## src/rtl/johnson_phase_monitor_pkg.sv

```systemverilog
// Shared types and the Johnson code table for the phase monitor and its decoder.
package johnson_pkg;

    localparam int JOHNSON_PHASES = 8;

    typedef enum logic [1:0] {
        MON_IDLE  = 2'd0,
        MON_TRACK = 2'd1,
        MON_FAULT = 2'd2
    } mon_state_t;

    // Index i holds the 4-bit Johnson code for phase i.
    localparam logic [3:0] JOHNSON_SEQ [JOHNSON_PHASES] = '{
        4'b0000, 4'b1000, 4'b1100, 4'b1110,
        4'b1111, 4'b0111, 4'b0011, 4'b0001
    };

    function automatic logic [JOHNSON_PHASES-1:0] phase_to_onehot(input logic [2:0] idx);
        return JOHNSON_PHASES'(1) << idx;
    endfunction

endpackage

```

## src/rtl/johnson_phase_monitor_if.sv

```systemverilog
// Count-bus input and decoded phase/status outputs of the Johnson phase monitor.
interface johnson_phase_monitor_if #(
    parameter int REV_W = 8,
    parameter int ERR_W = 4
);
    logic             sample_en;
    logic [3:0]       count_in;
    logic [7:0]       phase_onehot;
    logic [2:0]       phase_idx;
    logic             phase_valid;
    logic             illegal_code;
    logic             seq_error;
    logic             stall;
    logic [REV_W-1:0] rev_count;
    logic             rev_wrap;
    logic [ERR_W-1:0] err_count;

    modport master (
        output sample_en, count_in,
        input  phase_onehot, phase_idx, phase_valid, illegal_code, seq_error,
               stall, rev_count, rev_wrap, err_count
    );

    modport slave (
        input  sample_en, count_in,
        output phase_onehot, phase_idx, phase_valid, illegal_code, seq_error,
               stall, rev_count, rev_wrap, err_count
    );
endinterface

```

## src/rtl/johnson_phase_monitor_decode.sv

```systemverilog
// Combinational Johnson code decoder: table lookup to phase index plus legality flag.
module johnson_decode
    import johnson_pkg::*;
(
    input  logic [3:0] code_i,
    output logic [2:0] idx_o,
    output logic       legal_o
);
    always_comb begin
        idx_o   = '0;
        legal_o = 1'b0;
        for (int i = 0; i < JOHNSON_PHASES; i++) begin
            if (code_i == JOHNSON_SEQ[i]) begin
                idx_o   = 3'(i);
                legal_o = 1'b1;
            end
        end
    end
endmodule

```

## src/rtl/johnson_phase_monitor.sv

```systemverilog
// Tracks a Johnson count bus: phase decode, sequence/legality checking,
// stall detection, revolution and error counting. All outputs registered.
module johnson_phase_monitor
    import johnson_pkg::*;
#(
    parameter int REV_W     = 8,
    parameter int ERR_W     = 4,
    parameter int STALL_MAX = 16
) (
    input  logic                    clk,
    input  logic                    clear,
    johnson_phase_monitor_if.slave  mon
);
    localparam int HOLD_W = (STALL_MAX > 0) ? $clog2(STALL_MAX + 1) : 1;
    localparam logic [HOLD_W-1:0] HOLD_MAX = HOLD_W'(STALL_MAX);

    logic [2:0] dec_idx;
    logic       dec_legal;

    johnson_decode u_decode (
        .code_i  (mon.count_in),
        .idx_o   (dec_idx),
        .legal_o (dec_legal)
    );

    mon_state_t        state_q, state_d;
    logic [2:0]        idx_q, idx_d;
    logic [HOLD_W-1:0] hold_q, hold_d;
    logic              stall_q, stall_d;
    logic [REV_W-1:0]  rev_q, rev_d;
    logic              wrap_q, wrap_d;
    logic [ERR_W-1:0]  err_q, err_d;
    logic              ill_q, ill_d;
    logic              seq_q, seq_d;
    logic [2:0]        idx_succ;

    assign idx_succ = idx_q + 3'd1;

    always_comb begin
        state_d = state_q;
        idx_d   = idx_q;
        hold_d  = hold_q;
        stall_d = stall_q;
        rev_d   = rev_q;
        err_d   = err_q;
        wrap_d  = 1'b0;
        ill_d   = 1'b0;
        seq_d   = 1'b0;
        if (mon.sample_en) begin
            case (state_q)
                MON_IDLE, MON_FAULT: begin
                    if (dec_legal) begin
                        state_d = MON_TRACK;
                        idx_d   = dec_idx;
                        hold_d  = '0;
                        stall_d = 1'b0;
                    end else begin
                        state_d = MON_FAULT;
                        ill_d   = 1'b1;
                    end
                end
                MON_TRACK: begin
                    if (!dec_legal) begin
                        state_d = MON_FAULT;
                        ill_d   = 1'b1;
                        hold_d  = '0;
                        stall_d = 1'b0;
                    end else if (dec_idx == idx_q) begin
                        // Hold count saturates so stall stays asserted for long holds.
                        if (STALL_MAX > 0) begin
                            if (hold_q != HOLD_MAX) hold_d = hold_q + HOLD_W'(1);
                            stall_d = (hold_d == HOLD_MAX);
                        end
                    end else if (dec_idx == idx_succ) begin
                        idx_d   = dec_idx;
                        hold_d  = '0;
                        stall_d = 1'b0;
                        if (idx_q == 3'd7) begin
                            rev_d  = rev_q + REV_W'(1);
                            wrap_d = (rev_q == '1);
                        end
                    end else begin
                        seq_d   = 1'b1;
                        idx_d   = dec_idx;
                        hold_d  = '0;
                        stall_d = 1'b0;
                    end
                end
                default: state_d = MON_IDLE;
            endcase
            if ((ill_d || seq_d) && (err_q != '1)) err_d = err_q + ERR_W'(1);
        end
    end

    always_ff @(posedge clk) begin
        if (clear) begin
            state_q <= MON_IDLE;
            idx_q   <= '0;
            hold_q  <= '0;
            stall_q <= 1'b0;
            rev_q   <= '0;
            wrap_q  <= 1'b0;
            err_q   <= '0;
            ill_q   <= 1'b0;
            seq_q   <= 1'b0;
        end else begin
            state_q <= state_d;
            idx_q   <= idx_d;
            hold_q  <= hold_d;
            stall_q <= stall_d;
            rev_q   <= rev_d;
            wrap_q  <= wrap_d;
            err_q   <= err_d;
            ill_q   <= ill_d;
            seq_q   <= seq_d;
        end
    end

    assign mon.phase_valid  = (state_q == MON_TRACK);
    assign mon.phase_onehot = (state_q == MON_TRACK) ? phase_to_onehot(idx_q) : '0;
    assign mon.phase_idx    = idx_q;
    assign mon.illegal_code = ill_q;
    assign mon.seq_error    = seq_q;
    assign mon.stall        = stall_q;
    assign mon.rev_count    = rev_q;
    assign mon.rev_wrap     = wrap_q;
    assign mon.err_count    = err_q;

endmodule
```

## src/flat_wrapper.sv

```systemverilog
// flat-port wrapper written by rule: the top's interface ports become plain ports
module johnson_phase_monitor_flat import johnson_pkg::*;
#(
    parameter int REV_W     = 8,
    parameter int ERR_W     = 4,
    parameter int STALL_MAX = 16
)
  (clk, clear, mon_sample_en, mon_count_in, mon_phase_onehot, mon_phase_idx, mon_phase_valid, mon_illegal_code, mon_seq_error, mon_stall, mon_rev_count, mon_rev_wrap, mon_err_count);
  johnson_phase_monitor_if #(.REV_W(REV_W), .ERR_W(ERR_W)) mon_i ();
  input  logic clk;
  input  logic clear;
  input wire logic [$bits(mon_i.sample_en)-1:0] mon_sample_en;
  input wire logic [$bits(mon_i.count_in)-1:0] mon_count_in;
  output wire logic [$bits(mon_i.phase_onehot)-1:0] mon_phase_onehot;
  output wire logic [$bits(mon_i.phase_idx)-1:0] mon_phase_idx;
  output wire logic [$bits(mon_i.phase_valid)-1:0] mon_phase_valid;
  output wire logic [$bits(mon_i.illegal_code)-1:0] mon_illegal_code;
  output wire logic [$bits(mon_i.seq_error)-1:0] mon_seq_error;
  output wire logic [$bits(mon_i.stall)-1:0] mon_stall;
  output wire logic [$bits(mon_i.rev_count)-1:0] mon_rev_count;
  output wire logic [$bits(mon_i.rev_wrap)-1:0] mon_rev_wrap;
  output wire logic [$bits(mon_i.err_count)-1:0] mon_err_count;
  assign mon_i.sample_en = mon_sample_en;
  assign mon_i.count_in = mon_count_in;
  assign mon_phase_onehot = mon_i.phase_onehot;
  assign mon_phase_idx = mon_i.phase_idx;
  assign mon_phase_valid = mon_i.phase_valid;
  assign mon_illegal_code = mon_i.illegal_code;
  assign mon_seq_error = mon_i.seq_error;
  assign mon_stall = mon_i.stall;
  assign mon_rev_count = mon_i.rev_count;
  assign mon_rev_wrap = mon_i.rev_wrap;
  assign mon_err_count = mon_i.err_count;
  johnson_phase_monitor #(.REV_W(REV_W), .ERR_W(ERR_W), .STALL_MAX(STALL_MAX)) u_core (.clk(clk), .clear(clear), .mon(mon_i));
endmodule
```

## config.mk

```make
export PLATFORM = ihp-sg13g2
export DESIGN_NAME = johnson_phase_monitor_flat
export DESIGN_NICKNAME = d
export VERILOG_FILES = /design/src/rtl/johnson_phase_monitor_pkg.sv /design/src/rtl/johnson_phase_monitor_if.sv /design/src/rtl/johnson_phase_monitor_decode.sv /design/src/rtl/johnson_phase_monitor.sv /design/src/flat_wrapper.sv
export SDC_FILE = /design/constraint.sdc
export NUM_CORES = 1
export LEC_CHECK = 0
export BUFFER_PORTS_ARGS = -buffer_cell sg13g2_buf_2
export CORE_ASPECT_RATIO = 1.4
export CORE_MARGIN = 25
export CORE_UTILIZATION = 25
export DETAILED_ROUTE_END_ITERATION = 12
export GPL_TIMING_DRIVEN = 0
export SLEW_MARGIN = 25
export SYNTH_ARGS = -nofsm -noshare
export SYNTH_HDL_FRONTEND = slang
export SYNTH_SLANG_ARGS = --single-unit
```

## constraint.sdc

```tcl
create_clock -name clk -period 5.1 [get_ports clk]
set_clock_uncertainty 0.2 [all_clocks]
set_input_delay 1.02 -clock clk [delete_from_list [all_inputs] [get_ports clk]]
set_output_delay 1.02 -clock clk [all_outputs]
set_load 0.05 [all_outputs]
```

==> results.py, run 1 <==
metrics = {
    "clock_network": {
        "clk_pin_slew_ns": 0.05,
        "clock_latency_ns": 0.19,
        "postCtsResizedCells": 0,
        "cts_buffers": 5,
        "cts.htree.levels": 2,
        "root_buffer": "buf_4",
        "cts_tree": "built",
        "cts_buffer_depth": 2,
        "cts_sinks": 26,
        "cts_hold_buf": 0,
        "cts_setup_buffers": 0,
    },
    "routing": {
        "antenna_left": 0,
        "dr.pass1.iters": 4,
        "vias": 1664,
        "dr_wl_metal4_um": 186,
        "via_per_inst": 5.80,
        "drt_iter0_drc": 49,
        "routed_wirelength_mm": 6.72,
        "drt-metal2-wl_mm": 3.97,
        "wl_metal3_mm": 2.56,
        "drc": 0,
        "wl_per_cell_um": 23.4,
    },
    "yosys": {
        "yosys_register_bits": 26,
        "syn_inst": 215,
        "yosysUniqueCellTypes": 34,
        "syn_area_sq_mm": 0.00307,
        "ys_seq_area_share_pct": 41.4,
        "yosysWarnings": 1,
        "synth.top_cells.by_area": "dfrbpq_1, nor2_1, a21oi_1",
        "synth_ff_type": "dfrbpq_1",
        "yosysMostFrequentCell": "dfrbpq_1",
        "yosysTopAreaCell": "dfrbpq_1",
        "avgSynthCellArea_sq_um": 14.3,
        "synth_common_cells": "dfrbpq_1, nor2_1, nand2_1, a21oi_1, inv_1",
        "yosys.area.top_type_share_pct": 41.4,
    },
    "worst_setup_path": {
        "required_ns": 4.96,
        "critical_path.max_fanout": 8,
        "crit_path_end_kind": "flip-flop",
        "critPathLaunchType": "input pin",
        "path_class": "in -> reg",
        "worstPathArrival_ns": 2.47,
        "reg2reg_depth": 10,
    },
    "floorplanning": {
        "rows": 34,
        "die_w_um": 144,
        "core_area_sq_mm": 0.0120,
        "start_util_pct": 25.7,
        "die-area_sq_mm": 0.0260,
        "ioPinCount": 35,
        "die_h_um": 181,
        "taps": 0,
    },
    "pwr": {
        "power_leakage_nw": 524,
        "comb_power_share_pct": 12.5,
        "power_density_mw_per_mm2": 113,
        "max-vdd-ir-drop_mv": 0.556,
        "p_sw_uw": 81.6,
        "internal-power_uw": 335,
        "p_seq_share_pct": 67.7,
        "p_clk_share_pct": 19.8,
        "power_uw": 417,
        "swShare_pct": 19.6,
    },
    "place": {
        "place.gp.congestion": 0.491,
        "place_ws_ns": 2.31,
        "numPortBuffers": 33,
        "dp_hpwl_mm": 5.42,
    },
    "global_routing": {
        "grt_pass1_vias": 1650,
        "grt_pass1_wl_mm": 10.4,
        "grtUsageTotal_pct": 3.52,
        "antenna_found_initial": 0,
        "grt_max_degree": 9,
        "grt.overflow.total": 0,
    },
    "min_path": {
        "holdPathStages": 2,
        "hp-class": "reg -> reg",
    },
    "sta": {
        "drv_slew": 0,
        "setup_viol": 0,
        "drv_fanout": 0,
        "hold_violations": 0,
        "slew_headroom_pct": 89.5,
        "max_clock_freq_mhz": 383,
        "tightest_slew_ns": 0.264,
        "holdWs_ns": 0.105,
        "fin_ws_ns": 2.49,
        "fin_crit_sh_pct": 51.2,
        "min_period_ns": 2.61,
        "rsz0062_at_grt": "no",
        "tns_ns": 0,
    },
    "job": {
        "maxCapViolations": 0,
    },
    "cells_and_area": {
        "multi_input_area_sq_mm": 0.00161,
        "finalNetCount": 294,
        "syn_to_final_growth_pct": 20.0,
        "final_util_pct": 30.8,
        "drive_gt1_share_pct": 17.1,
        "fillers": 832,
        "seqCellArea_sq_mm": 0.00127,
        "diodes": 0,
    },
    "run_status": {
        "status": "complete, no violations",
    },
}
==> flip-flops by register name (all words and copies together) (netlist names) <==
signal,cells
u_core.mon.rev_count,8
u_core.hold_q,5
u_core.mon.err_count,4
u_core.mon.phase_idx,3
u_core.state_q,2
u_core.mon.illegal_code,1
u_core.mon.rev_wrap,1
u_core.mon.seq_error,1
u_core.mon.stall,1
==> routing by layer <==
metal | GRT usage [%] | up-vias | part of all wire (%)
Metal1 | - | 880 | -
Metal2 | 10.1 | 750 | 59
Metal5 | 0 | - | 0
Metal4 | 0.0346 | 0 | 2.8
Metal3 | 4.47 | 34 | 38
==> power by group through the flow <==
| stage | logic (mW) | clock network [mW] | registers (mW) |
|---|---|---|---|
| after floorplan | 0.0323 | 0 | 0.290 |
| after global placement | 0.0500 | 0 | 0.286 |
| after detailed placement | 0.0519 | 0 | 0.287 |
| after CTS | 0.0522 | 0.0852 | 0.282 |
| after global routing | 0.0581 | 0.0927 | 0.282 |
| final | 0.0521 | 0.0826 | 0.283 |
==> placed cells by master, fill, tap and decap left out, drive strengths merged, types with 9 or more instances in the layout <==
cell and instances:
buf 55, inv 16, tiehi 26, nand2b 11
a21oi 16, nand2 19, a22oi 12, nor2 25
nor2b 9, o21ai 12, dfrbpq 26
==> critical path, cell delays in order <==
cell and delay, ns:
buf_2 0.07, buf_8 0.07, buf_1 0.14, and2_1 0.13
a22oi_1 0.07, a22oi_1 0.19, and4_2 0.28, nand4_1 0.14
buf_4 0.13, or3_1 0.15, a21oi_1 0.07
==> path summary, 6_finish.rpt <==
check	start	end	slack [ns]
max	mon_count_in[2]	u_core.mon.rev_count[6]	2.49
min	u_core.hold_q[4]	u_core.hold_q[4]	0.11
max reg2reg	u_core.mon.phase_idx[1]	u_core.mon.rev_count[6]	3.17
min reg2reg	u_core.hold_q[4]	u_core.hold_q[4]	0.11
==> metrics by stage <==
| stage | instances | cell area [sq um] |
|---|---|---|
| 6_report | 287 | 3690 |
| 2_1_floorplan | 240 | 3260 |
| 4_1_cts | 287 | 3690 |
| 3_5_place_dp | 280 | 3610 |
| 3_3_place_gp | 273 | 3550 |
| 5_1_grt | 287 | 3690 |
==> logic make-up (layout without fill, tap and decap cells) <==
group                     after synthesis  count (layout)  share of synthesized area (%)
and+or+nand+nor                       107             107                           31.9
AOI/OAI and AO/OA                      47              47                           15.6
DFF                                    26              26                           41.4
buffers and inverters                  24              71                           5.79
xor gates and xnor gates                8               8                           3.78
muxes                                   2               2                           1.24
other                                   1              26                          0.236
==> final cells by class <==
type,count,share of cell area (%)
multi-input combinational,164,43.8
tie,26,5.12
clock buffer,5,1.97
inverter,14,2.07
timing repair buffer,40,9.49
buffer,10,2.75
clock inverter,2,0.295
sequential,26,34.5
No activity file was read; power rests on OpenSTA's default activity.
==> inputs of run 2 (changes only) <==
==> constraint.sdc (replaced) <==
create_clock -name clk -period 2.1 [get_ports clk]
set_clock_uncertainty 0.2 [all_clocks]
set_input_delay 0.42 -clock clk [delete_from_list [all_inputs] [get_ports clk]]
set_output_delay 0.42 -clock clk [all_outputs]
set_load 0.05 [all_outputs]
==> run 2 against run 1 <==
Effect of this change: first-iteration DRC count grew 31%; global-route usage is the same; setup slack lost 2.4 ns; largest cell class unchanged; highest routed layer unchanged.
==> results.py, run 2 (synthesis gave the netlist of run 1 again) <==
metrics = {
    "run_status": {
        "status": "complete, no violations",
    },
    "min_path": {
        "holdPathStages": 2,
        "hp-class": "reg -> reg",
        "hold_end": "u_core.hold_q[4]",
        "hold_start": "u_core.hold_q[4]",
    },
    "pwr": {
        "p_sw_uw": 199,
        "power_density_mw_per_mm2": 275,
        "internal-power_uw": 814,
        "comb_power_share_pct": 12.5,
        "swShare_pct": 19.6,
        "power_leakage_nw": 524,
        "power_mw": 1.01,
        "p_clk_share_pct": 19.8,
        "p_seq_share_pct": 67.7,
        "max-vdd-ir-drop_mv": 1.35,
    },
    "sta": {
        "fin_ws_ns": 0.110,
        "setup_viol": 0,
        "rsz0062_at_grt": "no",
        "tns_ns": 0,
        "tightest_slew_ns": 0.263,
        "holdWs_ns": 0.106,
        "max_clock_freq_mhz": 502,
        "drv_fanout": 0,
        "slew_headroom_pct": 89.5,
        "hold_violations": 0,
        "fin_crit_sh_pct": 94.8,
        "min_period_ns": 1.99,
        "drv_slew": 0,
    },
    "worst_setup_path": {
        "path_class": "in -> reg",
        "r2r_start": "u_core.mon.phase_idx[2]",
        "crit_buf_inv": 4,
        "crit_slowest_cell": "and4_2",
        "max_stage_delay_ns": 0.28,
        "critical_path.max_fanout": 8,
        "critPathMostFrequentCell": "a22oi_1",
        "worstPathArrival_ns": 1.85,
        "crit_path_end_kind": "flip-flop",
        "reg2reg_depth": 10,
        "critPathLaunchType": "input pin",
        "r2r-end": "u_core.mon.rev_count[6]",
        "regToRegSetupSlack_ns": 0.17,
        "required_ns": 1.96,
        "cp_top_family": "simple AND/OR/NAND/NOR gates",
        "cp_cell_sequence": "buf_2, buf_8, buf_1, nor2_1, a22oi_1, a22oi_1, and4_2, nand4_1, buf_4, or3_1, a21oi_1",
    },
    "routing": {
        "drt_iter0_drc": 64,
        "antenna_left": 0,
        "routed_wirelength_mm": 6.74,
        "wl_per_cell_um": 23.5,
        "dr.pass1.iters": 4,
        "drc": 0,
        "via_per_inst": 5.79,
        "vias": 1663,
    },
    "floorplanning": {
        "die-area_sq_mm": 0.0260,
        "start_util_pct": 25.7,
        "rows": 34,
        "ioPinCount": 35,
        "die_w_um": 144,
        "taps": 0,
        "core_area_sq_mm": 0.0120,
        "die_h_um": 181,
    },
    "clock_network": {
        "cts_hold_buf": 0,
        "cts_setup_buffers": 0,
        "cts_buffers": 5,
        "cts_sinks": 26,
        "cts_tree": "built",
        "clock_latency_ns": 0.19,
        "cts_buffer_depth": 2,
        "root_buffer": "buf_4",
        "postCtsResizedCells": 0,
        "cts.htree.levels": 2,
        "clk_pin_slew_ns": 0.05,
    },
    "cells_and_area": {
        "syn_to_final_growth_pct": 20.0,
        "largest_reg_flops": 8,
        "final_util_pct": 30.8,
        "seqCellArea_sq_mm": 0.00127,
        "fillers": 832,
        "multi_input_area_sq_mm": 0.00161,
        "diodes": 0,
        "layout_commonest_cell": "buf_2",
        "final_cell_mix": "buf_2, dfrbpq_1, tiehi, nor2_1, nand2_1",
        "finalNetCount": 294,
        "drive_gt1_share_pct": 17.1,
    },
    "global_routing": {
        "grt.overflow.total": 0,
        "grt_max_degree": 9,
        "grt_pass1_vias": 1650,
        "grtUsageTotal_pct": 3.52,
        "grt_pass1_wl_mm": 10.4,
        "antenna_found_initial": 0,
    },
    "place": {
        "place_ws_ns": -0.0887,
        "place.gp.congestion": 0.491,
        "dp_hpwl_mm": 5.42,
        "numPortBuffers": 33,
    },
    "job": {
        "maxCapViolations": 0,
    },
}
==> run 2: routing by layer <==
metal	wire length, um	global-route usage, %
Metal4	120	0.0346
Metal3	2580	4.47
Metal2	4030	10.1
Metal5	0	0
==> run 2: power by group through the flow <==
| stage | clock, mW | combinational (mW) | sequential [mW] |
|---|---|---|---|
| 2_1_floorplan | 0 | 0.0785 | 0.705 |
| 3_3_place_gp | 0 | 0.121 | 0.696 |
| 3_5_place_dp | 0 | 0.126 | 0.696 |
| 4_1_cts | 0.207 | 0.127 | 0.686 |
| 5_1_grt | 0.225 | 0.141 | 0.685 |
| 6_report | 0.201 | 0.126 | 0.686 |
==> run 2: how the worst max path moves through the flow <==
stage / start / to / slack (ns) / cells past startpoint
after floorplan: u_core.mon.phase_idx[0] / mon_phase_onehot[0] / 0.30 / 2
after global placement: mon_count_in[0] / u_core.mon.rev_count[6] / 0.03 / 9
after detailed placement: mon_count_in[2] / u_core.mon.rev_count[6] / -0.09 / 11
after CTS: mon_count_in[2] / u_core.mon.rev_count[6] / 0.11 / 11
after global routing: mon_count_in[2] / u_core.hold_q[2] / 0.001 / 11
final: mon_count_in[2] / u_core.mon.rev_count[6] / 0.11 / 11
==> run 2: layout make-up <==
type	instances	share of cell area [%]
multi-input combinational	164	43.8
inverter	14	2.07
buffer	10	2.75
tie	26	5.12
clock buffer	5	1.97
clock inverter	2	0.295
timing repair buffer	40	9.49
sequential	26	34.5
==> run 2: worst register-to-register path: stages, from the launching register on <==
cell      delay (ns)
dfrbpq_1        0.19
buf_2           0.08
buf_1           0.18
nand2_1         0.11
or2_1           0.16
nor4_2          0.13
and4_2          0.26
nand4_1         0.14
buf_4           0.13
or3_1           0.15
a21oi_1         0.07
==> run 2: through the flow <==
step           instance area [sq um]  instances
6_report                        3690        287
5_1_grt                         3690        287
4_1_cts                         3690        287
3_5_place_dp                    3610        280
3_3_place_gp                    3550        273
2_1_floorplan                   3260        240
==> inputs of run 3 (changes only) <==
--- a/config.mk
+++ b/config.mk
@@ -8,7 +8,7 @@
 export BUFFER_PORTS_ARGS = -buffer_cell sg13g2_buf_2
 export CORE_ASPECT_RATIO = 1.4
 export CORE_MARGIN = 25
-export CORE_UTILIZATION = 25
+export CORE_UTILIZATION = 40
 export DETAILED_ROUTE_END_ITERATION = 12
 export GPL_TIMING_DRIVEN = 0
 export SLEW_MARGIN = 25
==> constraint.sdc (replaced) <==
create_clock -name clk -period 2.2 [get_ports clk]
set_clock_uncertainty 0.2 [all_clocks]
set_input_delay 0.44 -clock clk [delete_from_list [all_inputs] [get_ports clk]]
set_output_delay 0.44 -clock clk [all_outputs]
set_load 0.05 [all_outputs]
==> run 3 against run 2 <==
Effect of this change: die area is 27% lower; global-route usage is 1.2 points higher; worst hold slack worse by 0.0025 ns; critical path depth stayed put; via count is 2.6% lower; largest cell class unchanged.
==> results.py, run 3 (synthesis gave the netlist of run 1 again) <==
metrics = {
    "run_status": {
        "status": "complete, no violations",
    },
    "floorplanning": {
        "die-area_sq_mm": 0.0191,
        "start_util_pct": 41.0,
        "die_w_um": 124,
        "rows": 27,
        "taps": 0,
        "core_area_sq_mm": 0.00750,
        "die_h_um": 154,
        "ioPinCount": 35,
    },
    "clock_network": {
        "clock_latency_ns": 0.20,
        "cts_sinks": 26,
        "cts_buffers": 5,
        "cts_buffer_depth": 2,
        "postCtsResizedCells": 0,
        "cts.htree.levels": 2,
        "root_buffer": "buf_4",
        "clk_pin_slew_ns": 0.05,
        "cts_setup_buffers": 0,
        "cts_tree": "built",
        "cts_hold_buf": 0,
    },
    "routing": {
        "wl_per_cell_um": 22.2,
        "drc": 0,
        "antenna_left": 0,
        "via_per_inst": 5.64,
        "routed_wirelength_mm": 6.38,
        "vias": 1620,
        "drt_iter0_drc": 141,
        "dr.pass1.iters": 4,
    },
    "worst_setup_path": {
        "crit_slowest_cell": "and4_2",
        "reg2reg_depth": 10,
        "r2r_start": "u_core.mon.phase_idx[2]",
        "regToRegSetupSlack_ns": 0.27,
        "required_ns": 2.07,
        "critPathMostFrequentCell": "a22oi_1",
        "max_stage_delay_ns": 0.27,
        "critPathLaunchType": "input pin",
        "cp_cell_sequence": "buf_2, buf_8, buf_1, and2_1, a22oi_1, a22oi_1, and4_2, nand4_1, buf_4, or3_1, a21oi_1",
        "path_class": "in -> reg",
        "worstPathArrival_ns": 1.89,
        "r2r-end": "u_core.mon.rev_count[7]",
        "critical_path.max_fanout": 8,
        "crit_path_end_kind": "flip-flop",
    },
    "place": {
        "placed_area_sq_mm": 0.00361,
        "dp_hpwl_mm": 5.18,
        "place_ws_ns": -0.0135,
        "numPortBuffers": 33,
        "place.gp.congestion": 0.512,
    },
    "cells_and_area": {
        "syn_to_final_growth_pct": 20.0,
        "final_cell_mix": "buf_2, dfrbpq_1, tiehi, nor2_1, nand2_1",
        "layout_commonest_cell": "buf_2",
        "drive_gt1_share_pct": 17.1,
        "diodes": 0,
        "largest_reg_flops": 8,
        "final_cell_area_sq_mm": 0.00369,
        "finalNetCount": 294,
    },
    "global_routing": {
        "grtUsageTotal_pct": 4.73,
        "grt_max_degree": 9,
        "antenna_found_initial": 0,
        "grt_pass1_vias": 1583,
        "grt.overflow.total": 0,
        "grt_pass1_wl_mm": 10.1,
    },
    "min_path": {
        "holdPathStages": 2,
        "hold_end": "u_core.hold_q[4]",
        "hold_start": "u_core.hold_q[4]",
        "hp-class": "reg -> reg",
    },
    "pwr": {
        "p_seq_share_pct": 67.7,
        "p_clk_share_pct": 19.9,
        "comb_power_share_pct": 12.4,
        "internal-power_uw": 777,
        "power_density_mw_per_mm2": 262,
        "power_uw": 967,
        "p_sw_uw": 189,
        "swShare_pct": 19.6,
        "max-vdd-ir-drop_mv": 3.43,
        "power_leakage_nw": 250,
    },
    "sta": {
        "fin_crit_sh_pct": 91.7,
        "min_period_ns": 2.02,
        "tns_ns": 0,
        "slew_headroom_pct": 89.9,
        "rsz0062_at_grt": "no",
        "setup_viol": 0,
        "drv_fanout": 0,
        "tightest_slew_ns": 0.253,
        "hold_violations": 0,
        "drv_slew": 0,
        "fin_ws_ns": 0.182,
        "max_clock_freq_mhz": 495,
    },
    "job": {
        "maxCapViolations": 0,
    },
}
run 3: stage by stage:
stage | hold WS (ns) | std cells | utilization [%]
floorplan | 0.0721 | 240 | -
global placement | 0.0933 | 273 | 47.4
detailed placement | 0.0989 | 280 | 48.1
CTS | 0.113 | 287 | 49.2
global route | 0.125 | 287 | 49.2
finish | 0.103 | 287 | 49.2
run 3: worst max-delay path: cells and delay by family:
family	cells	cell delay [ns]
AO/OA/AOI/OAI	3	0.32
buffers and inverters	4	0.44
AND/OR/NAND/NOR	4	0.70
run 3: final cells by class:
type | instances | area, sq um
multi-input combinational | 164 | 1610
buffer | 10 | 102
inverter | 14 | 76.2
timing repair buffer | 40 | 350
clock buffer | 5 | 72.6
tie | 26 | 189
fill | 464 | 3810
clock inverter | 2 | 10.9
sequential | 26 | 1270
run 3: worst max-delay path by stage:
stage | startpoint | to | slack, ns | cells past startpoint
floorplan | u_core.mon.phase_idx[0] | mon_phase_onehot[0] | 0.38 | 2
global placement | mon_count_in[1] | u_core.mon.err_count[1] | 0.10 | 9
detailed placement | mon_count_in[2] | u_core.mon.rev_count[7] | -0.01 | 11
CTS | mon_count_in[2] | u_core.mon.rev_count[7] | 0.19 | 11
global route | mon_count_in[2] | u_core.mon.phase_idx[1] | 0.06 | 11
finish | mon_count_in[2] | u_core.mon.rev_count[7] | 0.18 | 11
run 3: per-layer routing:
layer | GRT usage, % | share of wire, % | up-vias | wire length, um
Metal1 | - | - | 890 | -
Metal2 | 14.2 | 63 | 694 | 3990
Metal3 | 5.53 | 34 | 36 | 2160
Metal4 | 0.316 | 3.5 | 0 | 226
Metal5 | 0 | 0 | - | 0
run 3: power by group through the flow:
| stage | Sequential (mW) | Clock (mW) | Combinational, mW |
|---|---|---|---|
| final | 0.654 | 0.192 | 0.120 |
| after global placement | 0.664 | 0 | 0.116 |
| after detailed placement | 0.664 | 0 | 0.120 |
| after floorplan | 0.673 | 0 | 0.0749 |
| after CTS | 0.654 | 0.200 | 0.120 |
| after global routing | 0.654 | 0.220 | 0.134 |
